===== config.mk =====
export PLATFORM = asap7
export DESIGN_NAME = uart_rx_fifo
export DESIGN_NICKNAME = d
export VERILOG_FILES = /design/src/rtl/uart_pkg.sv /design/src/rtl/uart_rx_fifo.sv
export SDC_FILE = /design/constraint.sdc
export NUM_CORES = 1
export LEC_CHECK = 0
export ABC_AREA = 1
export BUFFER_PORTS_ARGS = -buffer_cell BUFx2_ASAP7_75t_R
export CORE_UTILIZATION = 50
export CORNER = TC
export DETAILED_ROUTE_END_ITERATION = 8
export GPL_TIMING_DRIVEN = 1
export PLACE_DENSITY = 0.7
export SLEW_MARGIN = 30
export SYNTH_ARGS = -nofsm -noshare
export SYNTH_HDL_FRONTEND = slang
export SYNTH_SLANG_ARGS = --single-unit

===== constraint.sdc =====
# times in ps, capacitances in fF
create_clock -name pclk -period 865 [get_ports pclk]
set_input_delay 129.75 -clock pclk [delete_from_list [all_inputs] [get_ports pclk]]
set_output_delay 129.75 -clock pclk [all_outputs]
set_load 2 [all_outputs]

===== src/rtl/uart_pkg.sv =====
// Shared UART constants: default byte width, default receive-buffer depth,
// and the pointer width derivation used by the receive FIFO.
package uart_pkg;

    localparam int UART_DATA_WIDTH = 8;
    localparam int UART_DEPTH      = 16;

    // Address bits plus one wrap bit so that full and empty can be told apart.
    function automatic int ptr_width(input int depth);
        return $clog2(depth) + 1;
    endfunction

endpackage


===== src/rtl/uart_rx_fifo.sv =====
// Receive-side byte buffer between the UART receiver and the APB slave:
// first-word-fall-through FIFO with fill level, sticky overrun and threshold irq.
module uart_rx_fifo
    import uart_pkg::*;
#(
    parameter int DATA_WIDTH = UART_DATA_WIDTH,
    parameter int DEPTH      = UART_DEPTH,
    parameter int IRQ_LEVEL  = 1
) (
    input  logic                         pclk,
    input  logic                         prstn,
    input  logic                         in_valid,
    output logic                         in_ready,
    input  logic [DATA_WIDTH-1:0]        in_data,
    output logic                         out_valid,
    input  logic                         out_ready,
    output logic [DATA_WIDTH-1:0]        out_data,
    input  logic                         flush,
    output logic [$clog2(DEPTH):0]       level,
    output logic                         overrun,
    input  logic                         overrun_clr,
    output logic                         irq
);

    localparam int PW = ptr_width(DEPTH);
    localparam int AW = PW - 1;
    localparam logic [PW-1:0] IRQ_LVL = PW'(IRQ_LEVEL);

    logic [DATA_WIDTH-1:0] mem [DEPTH];

    logic [PW-1:0] wr_ptr_q, wr_ptr_d;
    logic [PW-1:0] rd_ptr_q, rd_ptr_d;
    logic          overrun_q, overrun_d;

    logic full, empty;
    logic do_wr, do_rd, ovr_set;

    assign empty = (wr_ptr_q == rd_ptr_q);
    assign full  = (wr_ptr_q[AW-1:0] == rd_ptr_q[AW-1:0]) &&
                   (wr_ptr_q[AW] != rd_ptr_q[AW]);

    assign in_ready  = !full;
    assign out_valid = !empty;
    assign out_data  = mem[rd_ptr_q[AW-1:0]];
    assign level     = wr_ptr_q - rd_ptr_q;
    assign overrun   = overrun_q;
    assign irq       = (level >= IRQ_LVL) || overrun_q;

    // Flush suppresses both transfers; a byte offered to a full FIFO is still
    // lost during a flush, so the overrun set term ignores flush.
    assign do_wr   = in_valid && !full && !flush;
    assign do_rd   = !empty && out_ready && !flush;
    assign ovr_set = in_valid && full;

    always_comb begin
        wr_ptr_d  = wr_ptr_q;
        rd_ptr_d  = rd_ptr_q;
        overrun_d = overrun_q;
        if (flush) begin
            wr_ptr_d = '0;
            rd_ptr_d = '0;
        end else begin
            if (do_wr) wr_ptr_d = wr_ptr_q + 1'b1;
            if (do_rd) rd_ptr_d = rd_ptr_q + 1'b1;
        end
        if (ovr_set)          overrun_d = 1'b1;
        else if (overrun_clr) overrun_d = 1'b0;
    end

    always_ff @(posedge pclk or negedge prstn) begin
        if (!prstn) begin
            wr_ptr_q  <= '0;
            rd_ptr_q  <= '0;
            overrun_q <= 1'b0;
        end else begin
            wr_ptr_q  <= wr_ptr_d;
            rd_ptr_q  <= rd_ptr_d;
            overrun_q <= overrun_d;
        end
    end

    // Storage carries no reset; contents are only visible once a pointer covers them.
    always_ff @(posedge pclk) begin
        if (do_wr) mem[wr_ptr_q[AW-1:0]] <= in_data;
    end

endmodule


======== Word-level counts from Yosys, hierarchy flattened ========
Memories as Yosys holds them, arrays and structs flattened.
Cells that the tools add are included.
Widths: inputs -> output; s select.
storage, ports and cells
  bits in writable memories ............... 128
  output and inout port bits .............. 17
  memories kept ........................... 1
  logic and storage cells ................. 32
  bits in registers ....................... 11
  input port bits ......................... 14
memories
  memory  depth  bits a word  read ports  clocked after Yosys merged registers in  write ports  RTL line            RTL
  mem     16     8            1           0                                        1            uart_rx_fifo.sv:29  logic [DATA_WIDTH-1:0] mem [DEPTH];
cells by class
  equality and inequality tests ........... 3
  magnitude comparators ................... 1
  $add $sub $neg .......................... 3
  reductions and logical operators ........ 13
  muxes and demuxes ....................... 8
operators by type and width
  cell                 count
  $mux 5               4
  $add 5x1->5 const B  2
  $logic_and 1x1->1    6
  $reduce_bool 2->1    3
  $eq 5x5->1           1
  $ge 5x1->1 const B   1
  $sub 5x5->5          1
  $eq 4x4->1           1
  $mux 1               4
  $logic_not 1->1      3
  $logic_or 1x1->1     1
  $ne 1x1->1           1

======== Logic depth before layout (Yosys ltp) ========
Gate-level depths: netlist (run 1).
  word-level depth ........................ 7
  depth in mapped cells ................... 10
  depth with buffers taken out ............ 8

======== Least setup slack after synthesis (run 1) ========
Ideal clock, no wire load.
  path kind ............................... register -> output
  start ................................... register rd_ptr_q[0]
  end ..................................... output level[3]
  data required time ...................... 735.2 ps
  slack ................................... 450.9 ps
  cell stages (with the launch flop) ...... 8
  path buffers ............................ 3
  arrival ................................. 284.3 ps
  cell sequence ........................... DFFASRHQNx1 BUFx2 BUFx2 BUFx2 NOR2x1 FAx1 FAx1 XOR2x2
between the ends
  word-level cells in the longest chain between the ends .. 1
RTL lines
  what                      RTL line            RTL
  start: declaration        uart_rx_fifo.sv:32  logic [PW-1:0] rd_ptr_q, rd_ptr_d;
  start signal: assignment  uart_rx_fifo.sv:77  rd_ptr_q <= rd_ptr_d;
  $sub 5x5->5               uart_rx_fifo.sv:45  assign level = wr_ptr_q - rd_ptr_q;
  end: declaration          uart_rx_fifo.sv:19  output logic [$clog2(DEPTH):0] level,
No other way between the ends.

======== Worst setup path after layout (run 1) ========
  start ................................... register rd_ptr_q[0]
  end ..................................... output out_data[7]
between the ends
  word-level cells in the longest chain between the ends .. 1
RTL lines
  what              RTL line            RTL
  $mem_v2 16x8      n/a
  end: declaration  uart_rx_fifo.sv:17  output logic [DATA_WIDTH-1:0] out_data,
No other way between the ends.

==> results.cfg, run 1 <==
[clocking]
postCtsSetupBuffers = 0
cts_buffers = 17
path_clk_slew_ps = 17
cts_hold_buf = 0
clockRootBuffer = BUFx4
h-tree-depth = 4
clkSinkCount = 139
clk_path_buf_depth = 2
clock_latency_ps = 85
cts_resized = 0
cts_tree = done

[worst_setup_path]
slowest_delay_ps = 127
regToRegSetupSlack_ps = 338
end_kind = primary output
start_kind = register
path_cells = INVx2 -> BUFx3 -> NOR2x1 -> AO22x1 -> OA21x2 -> NOR2x1 -> OAI21x1 -> BUFx2
cp_top_family = flip-flops
cp_slowest_cell = DFFASRHQNx1
worstPathArrival_ps = 548
crit_path_frequent_cell = NOR2x1
crit_required_ps = 735
crit_buf_inv = 3
cp_max_fo = 47
critPathKind = register to primary output

[placement]
gp_congestion = 0.582
dpl_worst_slack_ps = 280
dp.cells = 1123
numPortBuffers = 30
hpwl_um = 1840

[power]
p_leak_nw = 116
ir_drop_mv = 2.69
powerDensity_nw_per_um2 = 4240

[layout]
drive_gt1_share_pct = 14.0
nNetsFinal = 1046
areaGrowthSynthToFinish_pct = 7.02
stdcell_count = 1160
num_antenna_cells = 0
num-fill-cells = 1320

[floorplan]
core_um2 = 255
rows = 59
die_width_um = 18.1
die_h_um = 18.1
initial_core_util_pct = 50.7
die_area_um2 = 328
io_pins = 31

[synth]
synth_most_common_cell = NAND2x1
ys_top_cells_by_count = 176 x NAND2x1, 155 x INVx1, 150 x OAI21x1
synthCells = 1035
ys_seq_area_share_pct = 32.0
synthArstFlopShare_pct = 7.91
ys_warn_count = 1
synth_top_area_share_pct = 28.8
synth_area_leaders = DFFHQNx1 29%, NAND3x1 16%, OAI21x1 14%, NAND2x1 12%, INVx1 5.2%
synth_area_leader_cell = DFFHQNx1
synth.distinct_cells = 27
syn_area_per_cell_um2 = 0.125
ys_ff_latch = 139
synth_ff_type = DFFHQNx1
netlist_area_um2 = 130

[timing]
fin_tns_setup_ps = 0
tightest_slew_ps = 208
rsz0062_at_grt = false
relSlewSlack_pct = 35.0
timing.final.crit_period_ps = 678
fin_crit_sh_pct = 78.3
fmax_mhz = 1480
setup_viol = 0
whs_ps = 45.2
setup_slack_ps = 187
hold_viol_final = 0
skew_ps = 5.47
slew_violations = 0

[route]
drt-initial-drc-count = 157
vias = 8626
wl_per_cell_um = 2.40
drc = 0
drtAntennaViolNets = 0
wl_um = 2780
drt_first_pass_iters = 5
viasPerCell = 7.44

[global_routing]
grt_pass1_wl_um = 4250
grt_pass1_vias = 7641
grt_usage_pct = 10.5
grt_max_degree = 64
overflow = 0

[worst_hold_path]
hold_path_class = input pin to async pin

[flow_run]
cap_violations = 0

[outcome]
status = finished clean
## cell families (layout without fill, tap and decap cells)
group                      after synthesis  in the layout  synth area share (%)
AOI/OAI and AO/OA                      284            284                  24.2
xor gates and xnor gates                14             14                  1.73
adders and majority gates                2              2                 0.315
buffers and inverters                  243            240                  10.5
DFF                                    139            139                  32.0
other                                    1             11                0.0338
and+or+nand+nor                        352            352                  31.2
## metrics by stage
step	total power [mW]	utilization, %	area (µm²)
2_1_floorplan	0.342	-	130
3_3_place_gp	0.363	50.9	130
3_5_place_dp	0.364	51.1	131
4_1_cts	0.587	53.6	137
5_1_grt	0.602	54.3	139
6_report	0.588	54.3	139
## placed cells by master (no fill, tap or decap), types with 2 or more instances in the layout
cell	instances
AND2x2	6
AND3x1	9
AO21x1	64
AO22x1	10
AOI21x1	15
AOI221x1	4
BUFx10	22
BUFx2	30
BUFx24	5
BUFx3	6
BUFx4f	3
BUFx6f	7
DFFASRHQNx1	11
DFFHQNx1	128
FAx1	2
INVx1	154
INVx2	7
NAND2x1	176
NAND3x1	129
NOR2x1	24
NOR2x2	3
OA21x2	36
OAI21x1	150
OAI22x1	4
OR3x1	4
TIEHIx1	11
XNOR2x2	5
XOR2x2	9
## final timing paths
path                                         start  cells past startpoint                       to
hold reg to reg                overrun$_DFFE_PN0P_                      1      overrun$_DFFE_PN0P_
setup / recovery           rd_ptr_q[0]$_DFFE_PN0P_                      8              out_data[7]
min in group pclk                      overrun_clr                      2      overrun$_DFFE_PN0P_
hold / removal                               prstn                      1  wr_ptr_q[2]$_DFFE_PN0P_
setup reg to reg           rd_ptr_q[0]$_DFFE_PN0P_                      9      mem[0][6]$_DFFE_PP_
max in group asynchronous                    prstn                      1  rd_ptr_q[1]$_DFFE_PN0P_
## metal layers
metal / part of all wire (%) / global-route usage (%) / wire (µm) / up-vias
M6: 0 / 0 / 0 / 0
M3: 50 / 21.1 / 1380 / 414
M1: - / - / - / 3296
M2: 41 / 26.3 / 1150 / 4867
M5: 0.97 / 1.31 / 27 / 2
M7: 0 / 0 / 0 / -
M4: 8.1 / 2.18 / 225 / 47
## registers in the layout, indices dropped and copies added, names as in the netlist
name and count:
mem 128, rd_ptr_q 5, wr_ptr_q 5, overrun 1
## final cells by class
type,count,area [µm²],area share (%)
clock inverter,3,0.292,0.210
clock buffer,28,6.05,4.36
timing repair buffer,48,5.31,3.83
inverter,161,7.14,5.15
tap,118,3.44,2.48
sequential,139,41.5,29.9
tie,11,0.481,0.347
multi-input combinational,652,74.5,53.7
## power breakdown
group | total [mW] | internal, mW | leakage [nW] | switching [mW]
combinational | 0.137 | 0.0541 | 77.0 | 0.0830
sequential | 0.223 | 0.213 | 30.0 | 0.00961
clock | 0.228 | 0.148 | 9.48 | 0.0809
Note: power is estimated with default switching activity, not from simulation.
==> run 2: changes to the inputs <==
--- a/config.mk
+++ b/config.mk
@@ -11,7 +11,7 @@
 export CORNER = TC
 export DETAILED_ROUTE_END_ITERATION = 8
 export GPL_TIMING_DRIVEN = 1
-export PLACE_DENSITY = 0.7
+export PLACE_DENSITY = 0.72
 export SLEW_MARGIN = 30
 export SYNTH_ARGS = -nofsm -noshare
 export SYNTH_HDL_FRONTEND = slang
==> constraint.sdc (replaced) <==
# times in ps, capacitances in fF
create_clock -name pclk -period 580 [get_ports pclk]
set_input_delay 87 -clock pclk [delete_from_list [all_inputs] [get_ports pclk]]
set_output_delay 87 -clock pclk [all_outputs]
set_load 2 [all_outputs]
==> results.cfg, run 2 (synthesis gave the netlist of run 1 again) <==
[floorplan]
die_width_um = 18.1
core_um2 = 255
initial_core_util_pct = 50.7
die_h_um = 18.1
die_area_um2 = 328
io_pins = 31
rows = 59

[worst_setup_path]
slowest_delay_ps = 88
cp_max_fo = 28
crit_required_ps = 493
crit_buf_inv = 2
critPathKind = register to primary output
cp_top_family = simple AND/OR/NAND/NOR gates
crit_path_frequent_cell = NOR2x1
worstPathArrival_ps = 424
path_cells = BUFx3 -> NOR2x1 -> AO22x1 -> OA21x2 -> NOR2x1 -> OAI21x1 -> BUFx2
end_kind = primary output
cp_slowest_cell = NOR2x1
rr_worst_depth = 8
start_kind = register
crit_cells = 7

[timing]
setup_viol = 0
hold_viol_final = 0
fin_tns_setup_ps = 0
rsz0062_at_grt = false
skew_ps = 5.46
fmax_mhz = 1960
tightest_slew_ps = 170
setup_slack_ps = 68.7
relSlewSlack_pct = 46.9
timing.final.crit_period_ps = 511
slew_violations = 0
fin_crit_sh_pct = 88.2
whs_ps = 9.92

[placement]
numPortBuffers = 30
dpl_cell_area_um2 = 131
dp.cells = 1132
dpl_worst_slack_ps = 161
gp_congestion = 0.580
hpwl_um = 1820

[power]
ir_drop_mv = 3.21
p_leak_nw = 113
p_total_mw = 0.850
powerDensity_nw_per_um2 = 6190

[route]
viasPerCell = 7.40
vias = 8622
wl_per_cell_um = 2.34
drt-initial-drc-count = 184
drt_first_pass_iters = 4
drc = 0
wl_um = 2720
drtAntennaViolNets = 0

[clocking]
h-tree-depth = 4
cts_tree = done
clock_latency_ps = 85
clk_path_buf_depth = 2
cts_buffers = 17
path_clk_slew_ps = 16
clockRootBuffer = BUFx4
clkSinkCount = 139

[outcome]
status = finished clean

[layout]
final_common_cell = NAND2x1
stdcell_count = 1165
drive_gt1_share_pct = 14.4
stdcell_area_um2 = 137
final_cell_mix = 176 x NAND2x1, 154 x INVx1, 150 x OAI21x1
nNetsFinal = 1050
num_antenna_cells = 0
finalCoreUtilization_pct = 53.7
areaGrowthSynthToFinish_pct = 5.94
largest_register_ffs = 128

[global_routing]
grt_max_degree = 56
grt_usage_pct = 10.2
grt_pass1_vias = 7562
grt_pass1_wl_um = 4140
overflow = 0

[worst_hold_path]
hold_path_class = input pin to register
worstHoldPathCells = 2

[flow_run]
cap_violations = 0
[run 2: cell count changes in the layout (fill, tap and decap cells not counted), moves of 2 or more]
cell,previous run,this run
BUFx3,6,17
INVx3,1,6
BUFx10,22,18
BUFx6f,7,3
BUFx24,5,3
BUFx4f,3,1
INVx5,1,3
[run 2: final cells by class]
type / instances / area (µm²)
Tie cell: 11 / 0.481
Inverter: 161 / 7.14
Multi-Input combinational cell: 652 / 74.5
Clock buffer: 22 / 5.00
Sequential cell: 139 / 41.5
Tap cell: 118 / 3.44
Timing Repair Buffer: 52 / 4.39
Clock inverter: 10 / 0.860
Fill cell: 1312 / 118
[run 2: final timing paths]
path	from	to	slack, ps
setup / recovery	rd_ptr_q[1]$_DFFE_PN0P_	out_data[1]	69
hold / removal	overrun_clr	overrun$_DFFE_PN0P_	10
setup reg to reg	wr_ptr_q[3]$_DFFE_PN0P_	mem[4][3]$_DFFE_PP_	155
hold reg to reg	overrun$_DFFE_PN0P_	overrun$_DFFE_PN0P_	58
max in group asynchronous	prstn	rd_ptr_q[0]$_DFFE_PN0P_	540
min in group asynchronous	prstn	overrun$_DFFE_PN0P_	17
[run 2: repair_timing]
action / in CTS / in global routing
setup buffers: 0 / 0
hold buffers: 0 / 1
endpoints found under the hold margin: 0 / 9
gates resized for setup: 0 / 0
[run 2: power by group]
part           internal, mW  total [mW]  switching [mW]
Combinational        0.0790       0.205           0.126
Clock                 0.190       0.316           0.126
Sequential            0.318       0.329          0.0111
[run 2: metal layers]
layer  vias to the layer above  GRT usage, %  wire, µm
M1                        3305             -         -
M4                          41          2.13       243
M5                           0          1.67        35
M7                           -             0         0
M3                         478          20.2      1350
M2                        4798          25.8      1100
M6                           0             0         0
==> run 3: changes to the inputs <==
--- a/config.mk
+++ b/config.mk
@@ -5,13 +5,13 @@
 export SDC_FILE = /design/constraint.sdc
 export NUM_CORES = 1
 export LEC_CHECK = 0
-export ABC_AREA = 1
 export BUFFER_PORTS_ARGS = -buffer_cell BUFx2_ASAP7_75t_R
-export CORE_UTILIZATION = 50
+export CORE_UTILIZATION = 54
 export CORNER = TC
 export DETAILED_ROUTE_END_ITERATION = 8
 export GPL_TIMING_DRIVEN = 1
-export PLACE_DENSITY = 0.72
+export PLACE_DENSITY = 0.77
+export SKIP_CTS_REPAIR_TIMING = 1
 export SLEW_MARGIN = 30
 export SYNTH_ARGS = -nofsm -noshare
 export SYNTH_HDL_FRONTEND = slang
==> results.cfg, run 3 <==
[clocking]
clk_path_buf_depth = 2
clkSinkCount = 139
cts_tree = done
cts_buffers = 17
clock_latency_ps = 84
h-tree-depth = 4
clockRootBuffer = BUFx4
path_clk_slew_ps = 15

[synth]
synth_area_leaders = DFFHQNx1 38%, AO21x1 11%, NOR2x1 10%, NAND2x1 7.9%, OA211x2 4.7%
synth_comb_area_leader = simple AND/OR/NAND/NOR gates
synthXorXnorAreaFrac_pct = 1.79
syn_area_per_cell_um2 = 0.130
ys_warn_count = 1
synth_most_common_cell = DFFHQNx1
synth_fa_ha_area_share_pct = 0.674
synthCells = 764
synth_compound_area_share_pct = 20.9
ys_ff_latch = 139
yosys.area_share.simple_pct = 25.5
netlist_area_um2 = 99.5
synth.distinct_cells = 36
ys_top_cells_by_count = 128 x DFFHQNx1, 122 x AO21x1, 119 x NOR2x1
synthArstFlopShare_pct = 7.91
synth_ff_type = DFFHQNx1
synth_area_leader_cell = DFFHQNx1
synth_top_area_share_pct = 37.5
ys_seq_area_share_pct = 41.7

[placement]
hpwl_um = 1260
dpl_worst_slack_ps = 152
numPortBuffers = 30
dp.cells = 841
gp_congestion = 0.576

[timing]
whs_ps = 10.9
fin_crit_sh_pct = 88.8
setup_viol = 0
tightest_slew_ps = 198
timing.final.crit_period_ps = 515
rsz0062_at_grt = false
skew_ps = 5.17
slew_violations = 0
setup_slack_ps = 65.0
relSlewSlack_pct = 38.0
hold_viol_final = 0
fmax_mhz = 1940
fin_tns_setup_ps = 0

[route]
wl_per_cell_um = 2.17
drt-initial-drc-count = 167
viasPerCell = 7.52
drt_first_pass_iters = 4
drtAntennaViolNets = 0
wl_um = 1900
drc = 0
vias = 6576

[global_routing]
grt_pass1_vias = 6044
overflow = 0
grt_usage_pct = 9.70
grt_pass1_wl_um = 3000
grt_max_degree = 67

[worst_setup_path]
end_kind = primary output
cp_max_fo = 56
crit_buf_inv = 2
rr_worst_depth = 5
cp_slowest_cell = NOR2x1
cp_top_family = simple AND/OR/NAND/NOR gates
slowest_delay_ps = 68
crit_required_ps = 493
critPathKind = register to primary output
start_kind = register
endpoint = out_data[2]
regToRegSetupSlack_ps = 157
path_cells = BUFx3 -> NOR2x1 -> OA211x2 -> OR3x1 -> AO21x1 -> BUFx2
rr_startpoint = wr_ptr_q[3]$_DFFE_PN0P_
r2r-end = mem[7][6]$_DFFE_PP_
crit_cells = 6
worstSetupStartpoint = rd_ptr_q[1]$_DFFE_PN0P_
worstPathArrival_ps = 428

[layout]
num-fill-cells = 853
final_common_cell = DFFHQNx1
largest_register_ffs = 128
drive_gt1_share_pct = 22.3
stdcell_count = 874
num_antenna_cells = 0
finalCoreUtilization_pct = 58.3
nNetsFinal = 779
areaGrowthSynthToFinish_pct = 4.60
final_cell_mix = 128 x DFFHQNx1, 122 x AO21x1, 119 x NOR2x1

[worst_hold_path]
hold_path_class = input pin to register
worstHoldPathCells = 2
hp-start = overrun_clr

[power]
powerDensity_nw_per_um2 = 8260
ir_drop_mv = 2.46
p_leak_nw = 92.4

[floorplan]
initial_core_util_pct = 55.7
core_um2 = 179
die_h_um = 15.6
rows = 49
die_width_um = 15.6
io_pins = 31
die_area_um2 = 242

[flow_run]
cap_violations = 0

[outcome]
status = finished clean
## run 3: logic make-up after synthesis
family | Yosys count
flops | 139
buf+inv | 120
simple gates | 281
xor+xnor | 11
other cells | 1
compound gates | 208
fa+ha+maj | 4
## run 3: area by class of cell
cell class                      count  area (µm²)  share of cell area (%)
Sequential cell                   139        41.5                    39.9
Timing Repair Buffer               36        2.76                    2.65
Tie cell                           11       0.481                   0.462
Inverter                           54        2.38                    2.28
Tap cell                           98        2.86                    2.75
Clock buffer                       25        4.97                    4.78
Clock inverter                      7       0.539                   0.518
Multi-Input combinational cell    504        48.6                    46.7
## run 3: how the worst min path moves through the flow
stage                     slack (ps)                      end
after floorplan                   55      overrun$_DFFE_PN0P_
after global placement            57      overrun$_DFFE_PN0P_
after detailed placement          58      overrun$_DFFE_PN0P_
after CTS                          1  rd_ptr_q[4]$_DFFE_PN0P_
after global routing               6      overrun$_DFFE_PN0P_
final                             11      overrun$_DFFE_PN0P_
## run 3: per-stage QoR
stage          total power, mW  area, µm²
2_1_floorplan            0.542       99.9
3_3_place_gp             0.569       98.5
3_5_place_dp             0.571       98.5
4_1_cts                  0.860        104
5_1_grt                  0.880        104
6_report                 0.859        104
## run 3: report_power, final
part           switching [mW]  internal [mW]
logic                  0.0962          0.109
clock network           0.115          0.180
registers              0.0276          0.331
total                   0.238          0.621
## run 3: routing by layer
layer | track usage [%] | vias to the layer above | wire [µm] | part of all wire (%)
M1 | - | 2540 | - | -
M2 | 22.5 | 3553 | 723 | 38
M3 | 19.1 | 425 | 926 | 49
M4 | 2.67 | 58 | 200 | 11
M5 | 2.97 | 0 | 50 | 2.6
M6 | 0 | 0 | 0 | 0
M7 | 0 | - | 0 | 0
